--- config.mk ---
export PLATFORM = asap7
export DESIGN_NAME = syscall_print_seq
export DESIGN_NICKNAME = d
export VERILOG_FILES = /design/src/rtl/mips_sys_pkg.sv /design/src/rtl/sys_byte_sel.sv /design/src/rtl/syscall_print_seq.sv
export SDC_FILE = /design/constraint.sdc
export NUM_CORES = 1
export LEC_CHECK = 0
export ABC_AREA = 1
export BUFFER_PORTS_ARGS = -buffer_cell BUFx2_ASAP7_75t_R
export CAP_MARGIN = 20
export CORE_MARGIN = 1.5
export CORE_UTILIZATION = 53
export CORNER = WC
export CTS_CLUSTER_SIZE = 40
export DETAILED_ROUTE_END_ITERATION = 8
export PLACE_DENSITY = 0.79
export SYNTH_ARGS = -nofsm -noshare
export SYNTH_HDL_FRONTEND = slang
export SYNTH_SLANG_ARGS = --single-unit
--- constraint.sdc ---
# times in ps, capacitances in fF
create_clock -name clk -period 680 [get_ports clk]
set_input_delay 34 -clock clk [delete_from_list [all_inputs] [get_ports clk]]
set_output_delay 34 -clock clk [all_outputs]
set_load 0.5 [all_outputs]
--- src/rtl/mips_sys_pkg.sv ---
// Shared SYSCALL sequencer definitions: service codes and state type.
package mips_sys_pkg;

  localparam logic [31:0] SYS_PRINT_STR = 32'd4;
  localparam logic [31:0] SYS_EXIT      = 32'd10;
  localparam logic [31:0] SYS_PRINT_CHR = 32'd11;

  typedef enum logic [2:0] {
    S_IDLE,
    S_FETCH,
    S_EMIT,
    S_DONE,
    S_HALT
  } sys_state_t;

endpackage

--- src/rtl/sys_byte_sel.sv ---
// Big-endian byte lane select: lane 0 is the most significant byte.
module sys_byte_sel (
  input  logic [31:0] word,
  input  logic [1:0]  lane,
  output logic [7:0]  data
);

  always_comb begin
    unique case (lane)
      2'd0:    data = word[31:24];
      2'd1:    data = word[23:16];
      2'd2:    data = word[15:8];
      default: data = word[7:0];
    endcase
  end

endmodule

--- src/rtl/syscall_print_seq.sv ---
// SYSCALL sequencer: print_string / print_char / exit services with
// pipeline stall, data-memory port steal and ready/valid char stream.
module syscall_print_seq
  import mips_sys_pkg::*;
#(
  parameter int MAX_LEN = 1024
) (
  input  logic        clk,
  input  logic        rst_n,
  input  logic        syscall_valid,
  input  logic [31:0] v0,
  input  logic [31:0] a0,
  output logic        stall,
  output logic        mem_req,
  output logic [31:0] mem_addr,
  input  logic [31:0] mem_rdata,
  input  logic        mem_ack,
  output logic        char_valid,
  output logic [7:0]  char_data,
  input  logic        char_ready,
  output logic        done,
  output logic        err,
  output logic        halted
);

  localparam int CW = $clog2(MAX_LEN + 1);

  sys_state_t    state;
  sys_state_t    state_nxt;
  logic [31:0]   ptr;
  logic [31:0]   wbuf;
  logic [CW-1:0] count;
  logic          is_str;
  logic          err_q;
  logic [7:0]    cur_byte;
  logic          is_nul;
  logic          xfer;
  logic          at_max;
  logic [31:0]   ptr_inc;
  logic          code_str;
  logic          code_chr;
  logic          code_exit;

  sys_byte_sel u_sel (
    .word (wbuf),
    .lane (ptr[1:0]),
    .data (cur_byte)
  );

  assign code_str  = (v0 == SYS_PRINT_STR);
  assign code_chr  = (v0 == SYS_PRINT_CHR);
  assign code_exit = (v0 == SYS_EXIT);
  assign is_nul    = is_str && (cur_byte == 8'h00);
  assign xfer      = (state == S_EMIT) && !is_nul && char_ready;
  assign at_max    = (count == CW'(MAX_LEN - 1));
  assign ptr_inc   = ptr + 32'd1;

  always_ff @(posedge clk or negedge rst_n) begin
    if (!rst_n) state <= S_IDLE;
    else        state <= state_nxt;
  end

  always_comb begin
    state_nxt = state;
    unique case (state)
      S_IDLE: begin
        if (syscall_valid) begin
          unique case (1'b1)
            code_str:  state_nxt = S_FETCH;
            code_chr:  state_nxt = S_EMIT;
            code_exit: state_nxt = S_HALT;
            default:   state_nxt = S_DONE;
          endcase
        end
      end
      S_FETCH: if (mem_ack) state_nxt = S_EMIT;
      S_EMIT: begin
        if (is_nul) begin
          state_nxt = S_DONE;
        end else if (xfer) begin
          if (!is_str || at_max)       state_nxt = S_DONE;
          else if (ptr_inc[1:0] == '0) state_nxt = S_FETCH;
        end
      end
      S_DONE:  state_nxt = S_IDLE;
      S_HALT:  state_nxt = S_HALT;
      default: state_nxt = S_IDLE;
    endcase
  end

  // print_char rides the string datapath: byte parked in lane 3
  always_ff @(posedge clk or negedge rst_n) begin
    if (!rst_n) begin
      ptr    <= '0;
      wbuf   <= '0;
      count  <= '0;
      is_str <= 1'b0;
      err_q  <= 1'b0;
    end else begin
      if (state == S_IDLE && syscall_valid) begin
        err_q  <= !(code_str || code_chr || code_exit);
        is_str <= code_str;
        count  <= '0;
        ptr    <= code_str ? a0 : 32'd3;
        wbuf   <= {24'd0, a0[7:0]};
      end
      if (state == S_FETCH && mem_ack) wbuf <= mem_rdata;
      if (xfer) begin
        ptr   <= ptr_inc;
        count <= count + 1'b1;
        if (is_str && at_max) err_q <= 1'b1;
      end
    end
  end

  always_comb begin
    stall      = (state != S_IDLE) || syscall_valid;
    mem_req    = (state == S_FETCH);
    mem_addr   = mem_req ? {ptr[31:2], 2'b00} : '0;
    char_valid = (state == S_EMIT) && !is_nul;
    char_data  = char_valid ? cur_byte : '0;
    done       = (state == S_DONE);
    halted     = (state == S_HALT);
    err        = err_q;
  end

endmodule

== Yosys cells after proc, flatten, opt, wreduce, memory -nomap -nowiden ==
Cells that the tools add are included.
Cells by class
  equality and inequality tests: 14
  add/sub/neg operators: 2
  multiplexer cells: 21
  reduce and logical (&&, ||, !) cells: 21
Operators with widths (number)
  $mux 32: 6
  $eq 32x4->1 const B: 2
  $add 32x1->32 const B: 1
  $eq 32x3->1 const B: 1
  $pmux 8 s3: 1
  $mux 11: 2
  $mux 3: 6
  $pmux 3 s4: 1
  $add 11x1->11 const B: 1
  $eq 11x10->1 const B: 1
  $pmux 3 s3: 1
  $logic_not 8->1: 1
  $mux 8: 1
  $eq 3x2->1 const B: 2
  $logic_and 1x1->1: 6
  $logic_not 2->1: 2
  $logic_or 1x1->1: 4
  $ne 4x4->1 const B: 1
  $reduce_and 4->1: 1
  $reduce_bool 2->1: 2
  $eq 3x1->1 const B: 1
  $eq 3x3->1 const B: 1
  $logic_not 1->1: 3
  $logic_not 3->1: 1
  other kinds (7): 9
Storage, ports and cells
  word-level logic and storage cells: 64
  output and inout bits: 46
  bits in registers: 80

== Longest topological paths before layout ==
Gate-level depths: netlist of run 1.
  word-level depth: 10
  mapped depth: 15
  gate-level depth less buffers: 12

== Cells and area by module ==
A second synthesis of run 1 with hierarchy kept.
Unflattened totals
  cell total of the unflattened synthesis: 805
  area total of the unflattened synthesis: 96.374 um^2
By module, submodules not included
  syscall_print_seq: cells each 717, seq. area each 30.326 um^2, times used 1, area each 86.838 um^2
  sys_byte_sel: cells each 88, seq. area each 0.000 um^2, times used 1, area each 9.535 um^2

== Worst setup path after synthesis of run 1 ==
OpenSTA, ideal clock, no wires.
  kind: register -> register
  start point: reg ptr[0]
  end point: reg count[0]
  stages on the path, launching flop included: 14
  clock period less this slack: 549.8 ps
  data required time: 645.6 ps
  path slack: 130.2 ps
  library setup time: 34.4 ps
  arrival: 515.3 ps
  path through: DFFASRHQNx1 BUFx6f INVx2 BUFx4f NOR3x1 NOR2x1 NAND3x1 NOR2x1 NAND2x1 OAI21x1 NOR2x2 NOR2x1 BUFx3 OA21x2
On the way
  cells in the longest elaborated chain, start to end: 8
  elaborated cells between the ends (all ways): 11
  those cells by class: eq/ne: 2; mux: 2; reduce/logical: 7
RTL lines
  start, declared: line syscall_print_seq.sv:30  | logic [31:0] ptr;
  start signal, assigned: line syscall_print_seq.sv:104  | ptr <= code_str ? a0 : 32'd3;
  start signal, assigned: line syscall_print_seq.sv:109  | ptr <= ptr_inc;
  $eq 2x2->1 (tied with other cells): line sys_byte_sel.sv:9  | unique case (lane)
  $pmux 8 s3 (*): line sys_byte_sel.sv:9
  $logic_not 8->1 (*): line syscall_print_seq.sv:53  | assign is_nul = is_str && (cur_byte == 8'h00);
  $logic_and 1x1->1 (*): line syscall_print_seq.sv:53
  $logic_not 1->1 (*): line syscall_print_seq.sv:54  | assign xfer = (state == S_EMIT) && !is_nul && char_ready;
  $logic_and 1x1->1 (*) (2 in a row): line syscall_print_seq.sv:54
  $mux 11 or $reduce_bool 2->1 (tied branches)
  end signal, assigned: line syscall_print_seq.sv:110  | count <= count + 1'b1;
  end, declared: line syscall_print_seq.sv:32  | logic [CW-1:0] count;
Every way passes the cells marked *; elsewhere a longest branch is shown, timed or not.
A chain may end at the register's enable or synchronous reset.

== Worst setup path after layout of run 1 ==
  start point: reg ptr[1]
  end point: out char_data[0]
On the way
  cells in the longest elaborated chain, start to end: 7
  elaborated cells between the ends (all ways): 9
  those cells by class: eq/ne: 2; mux: 2; reduce/logical: 5
RTL lines
  $eq 2x2->1 (tied with other cells): line sys_byte_sel.sv:9
  $pmux 8 s3 (*): line sys_byte_sel.sv:9
  $logic_not 8->1: line syscall_print_seq.sv:53
  $logic_and 1x1->1: line syscall_print_seq.sv:53
  $logic_not 1->1: line syscall_print_seq.sv:120  | char_valid = (state == S_EMIT) && !is_nul;
  $logic_and 1x1->1: line syscall_print_seq.sv:120
  $mux 8 (*): line syscall_print_seq.sv:121  | char_data = char_valid ? cur_byte : '0;
  end, declared: line syscall_print_seq.sv:19  | output logic [7:0] char_data,
Marks and branches as above.

==> results of run 1 <==
layout make-up:
type	instances	area, µm²	share of cell area (%)
Tie cell	82	3.59	3.21
Clock inverter	4	0.350	0.313
Sequential cell	80	30.3	27.1
Tap cell	94	2.74	2.45
Clock buffer	11	1.27	1.13
Multi-Input combinational cell	461	49.8	44.5
Timing Repair Buffer	261	19.3	17.2
Inverter	103	4.58	4.09
power by group through the flow:
stage | registers (mW) | clock network [mW] | logic, mW
after floorplan | 0.201 | 0 | 0.367
after global placement | 0.210 | 0 | 0.400
after detailed placement | 0.211 | 0 | 0.404
after CTS | 0.208 | 0.0679 | 0.418
after global routing | 0.211 | 0.0713 | 0.444
final | 0.208 | 0.0676 | 0.421
worst paths after layout:
path                            cells after the start           end  slack, ps    from
worst min-delay path                                5       ptr[18]          5  a0[18]
worst min register to register                      1        ptr[8]         86  ptr[8]
worst max-delay path                               11  char_data[0]         26  ptr[1]
min in group asynchronous                           3      count[0]         15   rst_n
worst max register to register                     12       ptr[23]         32  ptr[1]
max in group asynchronous                           4       ptr[21]        488   rst_n
cells by family after synthesis:
| group | count (synthesis) |
|---|---|
| other cells | 2 |
| flops | 80 |
| simple gates | 269 |
| compound gates | 175 |
| xor+xnor | 17 |
| buf+inv | 169 |
worst max-delay path, cell delays in order, from the launching register on:
cell         delay, ps
DFFASRHQNx1         91
BUFx2               65
NOR2x2              60
BUFx3               47
AOI22x1             17
NAND2x1             40
NOR2x1              30
NAND2x1             28
OAI21x1             28
BUFx2               59
AOI21x1             27
BUFx2               31
stage by stage:
stage | util [%] | cell area, µm²
after floorplan | - | 93.8
after global placement | 62.1 | 103
after detailed placement | 62.1 | 103
after CTS | 67.5 | 112
after global routing | 67.7 | 112
final | 67.7 | 112
cells in the final DEF (no fill, tap or decap), types with 15 or more instances in the layout:
cell type / instances
AND2x2: 52
AND3x1: 39
AO21x1: 23
AO32x1: 24
AOI21x1: 40
BUFx2: 253
DFFASRHQNx1: 80
INVx1: 100
NAND2x1: 47
NAND3x1: 15
NOR2x1: 84
OAI21x1: 36
TIEHIx1: 80
XOR2x2: 16
registers in the layout, indices dropped and copies added (netlist names):
| name | flops |
|---|---|
| is_str | 1 |
| wbuf | 32 |
| count | 11 |
| err | 1 |
| ptr | 32 |
| state | 3 |
per-layer routing:
metal  vias to the layer above  global-route usage, %
M1                        2813                      -
M2                        3999                   21.8
M3                         539                   19.5
M4                          88                   3.99
M5                           0                   3.18
M6                           0                      0
M7                           -                      0
repair_timing:
| action | 4_1_cts | 5_1_grt |
|---|---|---|
| hold buffers | 100 | 1 |
| endpoints found under the hold margin | 116 | 2 |
| setup buffers | 0 | 2 |
| endpoints found under the setup margin | 0 | 8 |
| gates resized for setup | 0 | 2 |
==> run summary, run 1 <==
clock network fraction of total power: 9.7%
iteration count of the initial detailed-routing pass: 4
Via density: 6.79
final net count: 1099
Via Count: 7439
Clock transition at path regs: 39 ps
largest net degree at the start of global routing: 59
Die X: 16.1 µm
cts bufs inserted: 9
Synth top cells by count: INVx1, NOR2x1, DFFASRHQNx1
DRT antenna net count: 0
global-route usage over all layers: 9.92%
drc violations: 0
Cell Pwr Density: 6230 mW/mm²
Switch Pwr: 0.318 mW
worst skew pair latency: 95 ps
cell count after synthesis: 712
Starting Density: 54.7%
total routed wirelength: 2120 µm
cell row count: 47
Iter 0 DRT Violations: 115
post-synthesis xor/xnor area fraction: 3.02%
area leader, netlist: DFFASRHQNx1
CTS sink cnt: 80
CTS tree: built
Worst-Margin Slew: 288 ps
drt wl/cell: 1.93 µm
fillers: 863
share of cells above drive strength 1: 37.6%
Die H: 16.1 µm
vias in the first global route: 6938
GP Congestion: 0.586
TNS Setup: 0 ps
synth top area cells: DFFASRHQNx1, NOR2x1, AOI21x1, AND2x2, INVx1
leakage dissipation: 1120 nW
adder-cell area share of the yosys netlist: 0%
non-filler cells, final: 1096
Place WS: 26.5 ps
Max Cap Viol: 0
largest family of logic cells by synthesized area: simple AND/OR/NAND/NOR gates
total grt overflow: 0
post-layout worst setup margin: 25.7 ps
dpl hpwl: 1570 µm
ys async rst share: 100%
first-pass GRT wire length: 3390 µm
Ports: 147
Avg Synthesized Cell Area: 0.127 µm²
Post-Syn Area: 90.3 µm²
Yosys reg bits: 80
Max Slew Vio Count: 0
Setup Viol. Count Final: 0
complex-gate fraction of the synthesized area: 23.1%
CP arrival: 620 ps
IO Port Bufs: 144
sequential power share: 29.9%
M2 wire length: 736 µm
worst vdd ir: 0.00212 V
logic gate share of total power: 60.4%
CP Capture Type: primary output
Setup crit start kind: flop
status: completed
CP Data Required Time: 646 ps
simple-gate share of the synthesized area: 28.8%
Final Hold Viols: 0
Root Driver: BUFx4
dominant synthesized flop cell: DFFASRHQNx1
clock period minus worst slack: 654 ps
P_int: 0.379 mW
Synth cell types: 38
CP Max Fanout: 13
period utilization: 96.2%
Slew headroom: 10.0%
uppermost layer routed: M5
Crit Path Class: flop to primary output
core area: 165 µm²
hold slack: 5.34 ps
placed insts: 978
Yosys warnings: 1
M3 wire len: 991 µm
die footprint: 258 µm²
Synth top area share: 33.6%
Area growth syn-to-layout: 23.9%
clock tree buffer depth: 2
cell with the most instances after synthesis: INVx1
Tot Pwr: 0.697 mW
H-tree Lvls: 3
HP Class: input pin to flop
Fmax: 1.53 GHz
M4 WL: 300 µm
Sw Ratio: 45.5%
number of diodes: 0
post-route clock skew: 7.34 ps
register area share after synthesis: 33.6%
No activity file was read; power rests on OpenSTA's default activity.
==> run 2: changes to the inputs <==
--- a/config.mk
+++ b/config.mk
@@ -14,6 +14,7 @@
 export CTS_CLUSTER_SIZE = 40
 export DETAILED_ROUTE_END_ITERATION = 8
 export PLACE_DENSITY = 0.79
+export RECOVER_POWER = 50
 export SYNTH_ARGS = -nofsm -noshare
 export SYNTH_HDL_FRONTEND = slang
 export SYNTH_SLANG_ARGS = --single-unit
==> run summary, run 2 (synthesis results as in run 1) <==
commonest non-fill, non-tap cell in the layout: BUFx2
Final Hold Viols: 0 (unchanged)
Clock transition at path regs: 39 ps (about the same)
Ports: 147 (unchanged)
critical path launch point: ptr[1]
Crit path buffers/inverters: 4 (unchanged)
DRT antenna net count: 0 (unchanged)
Worst-Margin Slew: 365 ps (+76.9 ps)
Setup crit start kind: flop
crit-path leading delay family: buffers and inverters
number of diodes: 0 (unchanged)
first-pass GRT wire length: 3390 µm (unchanged)
period utilization: 96.1% (-0.18 points)
Final Cell Area: 112 µm² (-0.10%)
R2R depth: 12 (unchanged)
worst skew pair latency: 95 ps (about the same)
CP Data Required Time: 646 ps (about the same)
Cell Pwr Density: 6240 mW/mm² (about the same)
Starting Density: 54.7% (unchanged)
top flop regs: ptr: 32 flops, wbuf: 32 flops, count: 11 flops
Place WS: 26.5 ps (unchanged)
Worst path depth: 11 (unchanged)
post-route clock skew: 7.36 ps (+0.0209 ps)
Max Cap Viol: 0 (unchanged)
iteration count of the initial detailed-routing pass: 4 (unchanged)
Worst path slowest cell: DFFASRHQNx1
Worst path most repeated cell: BUFx2
GP Congestion: 0.586 (unchanged)
Fmax: 1.53 GHz (+0.18%)
CP Max Fanout: 13 (unchanged)
vias in the first global route: 6938 (unchanged)
Iter 0 DRT Violations: 104 (-9.6%)
clock tree buffer depth: 2 (unchanged)
CTS sink cnt: 80 (unchanged)
worst r2r src: ptr[1]
placed cell areas: 103 µm² (unchanged)
failing checks: max-slew violations
core area: 165 µm² (unchanged)
post-layout worst setup margin: 26.9 ps (+1.19 ps)
largest net degree at the start of global routing: 59 (unchanged)
r2r setup slk: 33 ps (about the same)
hold path cells: 5 (unchanged)
IO Port Bufs: 144 (unchanged)
Via density: 6.72 (-0.95%)
crit-path max cell delay: 91 ps (about the same)
CTS tree: built
cts bufs inserted: 9 (unchanged)
H-tree Lvls: 3 (unchanged)
Crit Path Class: flop to primary output
drc violations: 0 (unchanged)
crit path cell chain: BUFx2 > NOR2x2 > BUFx3 > AOI22x1 > NAND2x1 > NOR2x1 > NAND2x1 > OAI21x1 > BUFx2 > AOI21x1 > BUFx2
final net count: 1099 (unchanged)
TNS Setup: 0 ps (unchanged)
Die X: 16.1 µm (unchanged)
Die H: 16.1 µm (unchanged)
commonest non-fill, non-tap cells in the layout: BUFx2, INVx1, NOR2x1, DFFASRHQNx1, TIEHIx1
Tot Pwr: 0.697 mW (about the same)
leakage dissipation: 1110 nW (-0.26%)
hold slack: 5.54 ps (+0.199 ps)
Area growth syn-to-layout: 23.8%
total grt overflow: 0 (unchanged)
dpl hpwl: 1570 µm (unchanged)
HP Class: input pin to flop
drt wl/cell: 1.93 µm (-0.24%)
Max Slew Vio Count: 52 (+52)
Slew headroom: -14.0% (-24 points)
global-route usage over all layers: 9.92% (unchanged)
Setup Viol. Count Final: 0 (unchanged)
Via Count: 7368 (-0.95%)
cell row count: 47 (unchanged)
share of cells above drive strength 1: 37.5% (-0.10 points)
Root Driver: BUFx4
r2r endpoint: ptr[23]
total routed wirelength: 2110 µm (-0.24%)
CP arrival: 619 ps (about the same)
clock period minus worst slack: 653 ps (-1.19 ps)
status: complete, but fails checks
CP Capture Type: primary output
worst vdd ir: 0.00212 V (about the same)
CP Capture Point: char_data[0]
die footprint: 258 µm² (unchanged)
[run 2: cell type report]
cell class | instances | area (µm²)
Clock buffer | 11 | 1.27
Multi-Input combinational cell | 461 | 49.7
Fill cell | 866 | 53.4
Tap cell | 94 | 2.74
Inverter | 103 | 4.58
Timing Repair Buffer | 261 | 19.2
Tie cell | 82 | 3.59
Sequential cell | 80 | 30.3
Clock inverter | 4 | 0.350
[run 2: worst reg2reg max path, stage by stage (launching register included)]
cell and delay (ps):
DFFASRHQNx1 91, BUFx2 65, NOR2x2 61, AND2x2 55, INVx1 18, OAI21x1 18
NAND2x1 21, NOR2x1 20, AOI21x1 28, NAND2x2 25, BUFx3 106, NOR2x1 73
AOI211x1 31
[run 2: timing repair]
item	CTS	global route
setup endpoints to repair	0	8
hold buffers	100	1
setup buffers	0	2
gates resized for setup	0	2
endpoints found under the hold margin	116	2
[run 2: worst min path at each step]
stage / slack, ps / startpoint / endpoint
global placement: 74 / a0[14] / ptr[14]
finish: 6 / a0[18] / ptr[18]
global route: 2 / a0[18] / ptr[18]
CTS: 1 / a0[18] / ptr[18]
floorplan: 6 / rst_n / count[0]
detailed placement: 75 / a0[14] / ptr[14]
[run 2: power by group]
part	switching, mW	internal [mW]
Combinational	0.236	0.184
Clock	0.0388	0.0288
Sequential	0.0418	0.167
[run 2: metrics by stage]
step                std cells  utilization [%]
floorplan                 792                -
global placement          978             62.1
detailed placement        978             62.1
CTS                      1093             67.5
global route             1096             67.7
finish                   1096             67.7
[run 2: metal layers]
| metal | vias to the layer above | routed length [µm] | part of all wire, % | GRT usage (%) |
|---|---|---|---|---|
| M5 | 0 | 87 | 4.1 | 3.18 |
| M1 | 2813 | - | - | - |
| M2 | 3926 | 733 | 35 | 21.8 |
| M3 | 542 | 985 | 47 | 19.5 |
| M6 | 0 | 0 | 0 | 0 |
| M7 | - | 0 | 0 | 0 |
| M4 | 87 | 303 | 14 | 3.99 |
==> run 3: changes to the inputs <==
--- a/config.mk
+++ b/config.mk
@@ -8,6 +8,7 @@
 export ABC_AREA = 1
 export BUFFER_PORTS_ARGS = -buffer_cell BUFx2_ASAP7_75t_R
 export CAP_MARGIN = 20
+export CORE_ASPECT_RATIO = 0.8
 export CORE_MARGIN = 1.5
 export CORE_UTILIZATION = 53
 export CORNER = WC
@@ -15,6 +16,8 @@
 export DETAILED_ROUTE_END_ITERATION = 8
 export PLACE_DENSITY = 0.79
 export RECOVER_POWER = 50
+export REMOVE_ABC_BUFFERS = 1
+export SKIP_LAST_GASP = 1
 export SYNTH_ARGS = -nofsm -noshare
 export SYNTH_HDL_FRONTEND = slang
 export SYNTH_SLANG_ARGS = --single-unit
==> run summary, run 3 (synthesis results as in run 1) <==
status: completed
clock period minus worst slack: 645 ps (-8.13 ps)
total routed wirelength: 2170 µm (+2.9%)
dpl hpwl: 1580 µm (+0.93%)
Cell Pwr Density: 6260 mW/mm² (+0.26%)
Crit Path Class: flop to primary output
vias in the first global route: 6951 (+0.19%)
global-route usage over all layers: 10.3% (+0.37 points)
die footprint: 258 µm² (+0.19%)
drc violations: 0 (unchanged)
non-filler cells, final: 1098 (+0.18%)
Final Hold Viols: 0 (unchanged)
Fmax: 1.55 GHz (+1.3%)
H-tree Lvls: 3 (unchanged)
period utilization: 94.9% (-1.2 points)
CP Capture Type: primary output
hold slack: 10.4 ps (+4.84 ps)
HP Class: input pin to flop
hold path cells: 4 (-1)
post-route clock skew: 7.49 ps (+0.134 ps)
Die H: 14.7 µm (-8.6%)
largest net degree at the start of global routing: 37 (-37%)
DRT antenna net count: 0 (unchanged)
Via density: 6.76 (+0.58%)
number of diodes: 0 (unchanged)
Iter 0 DRT Violations: 178 (+71%)
GP Congestion: 0.569 (-3.0%)
share of cells above drive strength 1: 38.3% (+0.74 points)
IO Port Bufs: 144 (unchanged)
Die X: 17.6 µm (+9.6%)
r2r setup slk: 63 ps (+29 ps)
iteration count of the initial detailed-routing pass: 4 (unchanged)
Via Count: 7424 (+0.76%)
Root Driver: BUFx4
Max Slew Vio Count: 0 (-100%)
Clock transition at path regs: 41 ps (+2 ps)
commonest non-fill, non-tap cell in the layout: BUFx2
CTS sink cnt: 80 (unchanged)
CP Max Fanout: 7 (-6)
Setup Viol. Count Final: 0 (unchanged)
CP arrival: 611 ps (-8 ps)
clock tree buffer depth: 2 (unchanged)
total grt overflow: 0 (unchanged)
Area growth syn-to-layout: 24.2%
leakage dissipation: 1120 nW (+1.1%)
CP Data Required Time: 646 ps (about the same)
Place WS: 56.4 ps (+30.0 ps)
Worst-Margin Slew: 251 ps (-114 ps)
commonest non-fill, non-tap cells in the layout: BUFx2, INVx1, NOR2x1, DFFASRHQNx1, TIEHIx1
drt wl/cell: 1.98 µm (+2.8%)
cell row count: 42 (-11%)
core area: 165 µm² (+0.11%)
R2R depth: 10 (-2)
Slew headroom: 21.7% (+36 points)
hold wc startpoint: a0[23]
post-layout worst setup margin: 35.0 ps (+8.13 ps)
worst skew pair latency: 97 ps (about the same)
worst vdd ir: 0.00303 V (+43%)
worst r2r src: ptr[0]
cts bufs inserted: 9 (unchanged)
top flop regs: ptr: 32 flops, wbuf: 32 flops, count: 11 flops
Worst Hold End: ptr[23]
placed insts: 974 (-0.41%)
CTS tree: built
Max Cap Viol: 0 (unchanged)
final net count: 1110 (+1.0%)
first-pass GRT wire length: 3400 µm (+0.21%)
r2r endpoint: ptr[31]
RSZ-0062 raised after global routing: false
Ports: 147 (unchanged)
Starting Density: 54.6% (-0.063 points)
Setup crit start kind: flop
## run 3: routing by layer
| layer | part of all wire (%) | vias to the layer above | GRT usage, % | wire length [µm] |
|---|---|---|---|---|
| M7 | 0 | - | 0 | 0 |
| M2 | 36 | 3924 | 23.6 | 778 |
| M3 | 45 | 581 | 19.5 | 983 |
| M1 | - | 2837 | - | - |
| M4 | 15 | 82 | 4.47 | 319 |
| M6 | 0 | 0 | 0 | 0 |
| M5 | 4.1 | 0 | 2.93 | 89 |
## run 3: timing repair
action,4_1_cts,5_1_grt
setup endpoints to repair,0,5
setup buffers,0,1
hold endpoints to repair,108,1
hold buffers,106,1
resized for setup,0,0
## run 3: cell type report
type	instances	area, µm²
timing repair buffer	272	19.9
clock inverter	5	0.481
fill	889	53.1
tap	84	2.45
sequential	80	30.3
multi-input combinational	461	49.6
tie	82	3.59
clock buffer	11	1.20
inverter	103	4.58
## run 3: power by group
group          internal (mW)  switching [mW]
clock                 0.0281          0.0422
sequential             0.166          0.0409
combinational          0.183           0.240
## run 3: worst max-delay path by stage
stage	startpoint	slack (ps)	depth (start not counted)	endpoint
floorplan	ptr[1]	-183	11	count[0]
global placement	ptr[1]	70	10	ptr[31]
detailed placement	ptr[1]	56	10	ptr[31]
CTS	ptr[1]	27	10	char_data[0]
global route	ptr[0]	7	10	char_data[3]
finish	ptr[0]	35	10	char_data[3]
## run 3: metrics by stage
| step | TNS (ps) | total power [mW] | utilization (%) | area [µm²] |
|---|---|---|---|---|
| 2_1_floorplan | -6483 | 0.531 | - | 88.1 |
| 3_3_place_gp | 0 | 0.611 | 62.1 | 103 |
| 3_5_place_dp | 0 | 0.615 | 62.1 | 103 |
| 4_1_cts | 0 | 0.698 | 67.8 | 112 |
| 5_1_grt | 0 | 0.732 | 67.9 | 112 |
| 6_report | 0 | 0.702 | 67.9 | 112 |
## run 3: critical path, stage by stage, from the launching register on
cell and delay (ps):
DFFASRHQNx1 135, BUFx2 66, AND2x2 50, AOI22x1 28, NAND2x1 31, NOR2x1 24
NAND2x1 23, OAI21x1 33, BUFx2 62, NOR2x1 28, BUFx2 33
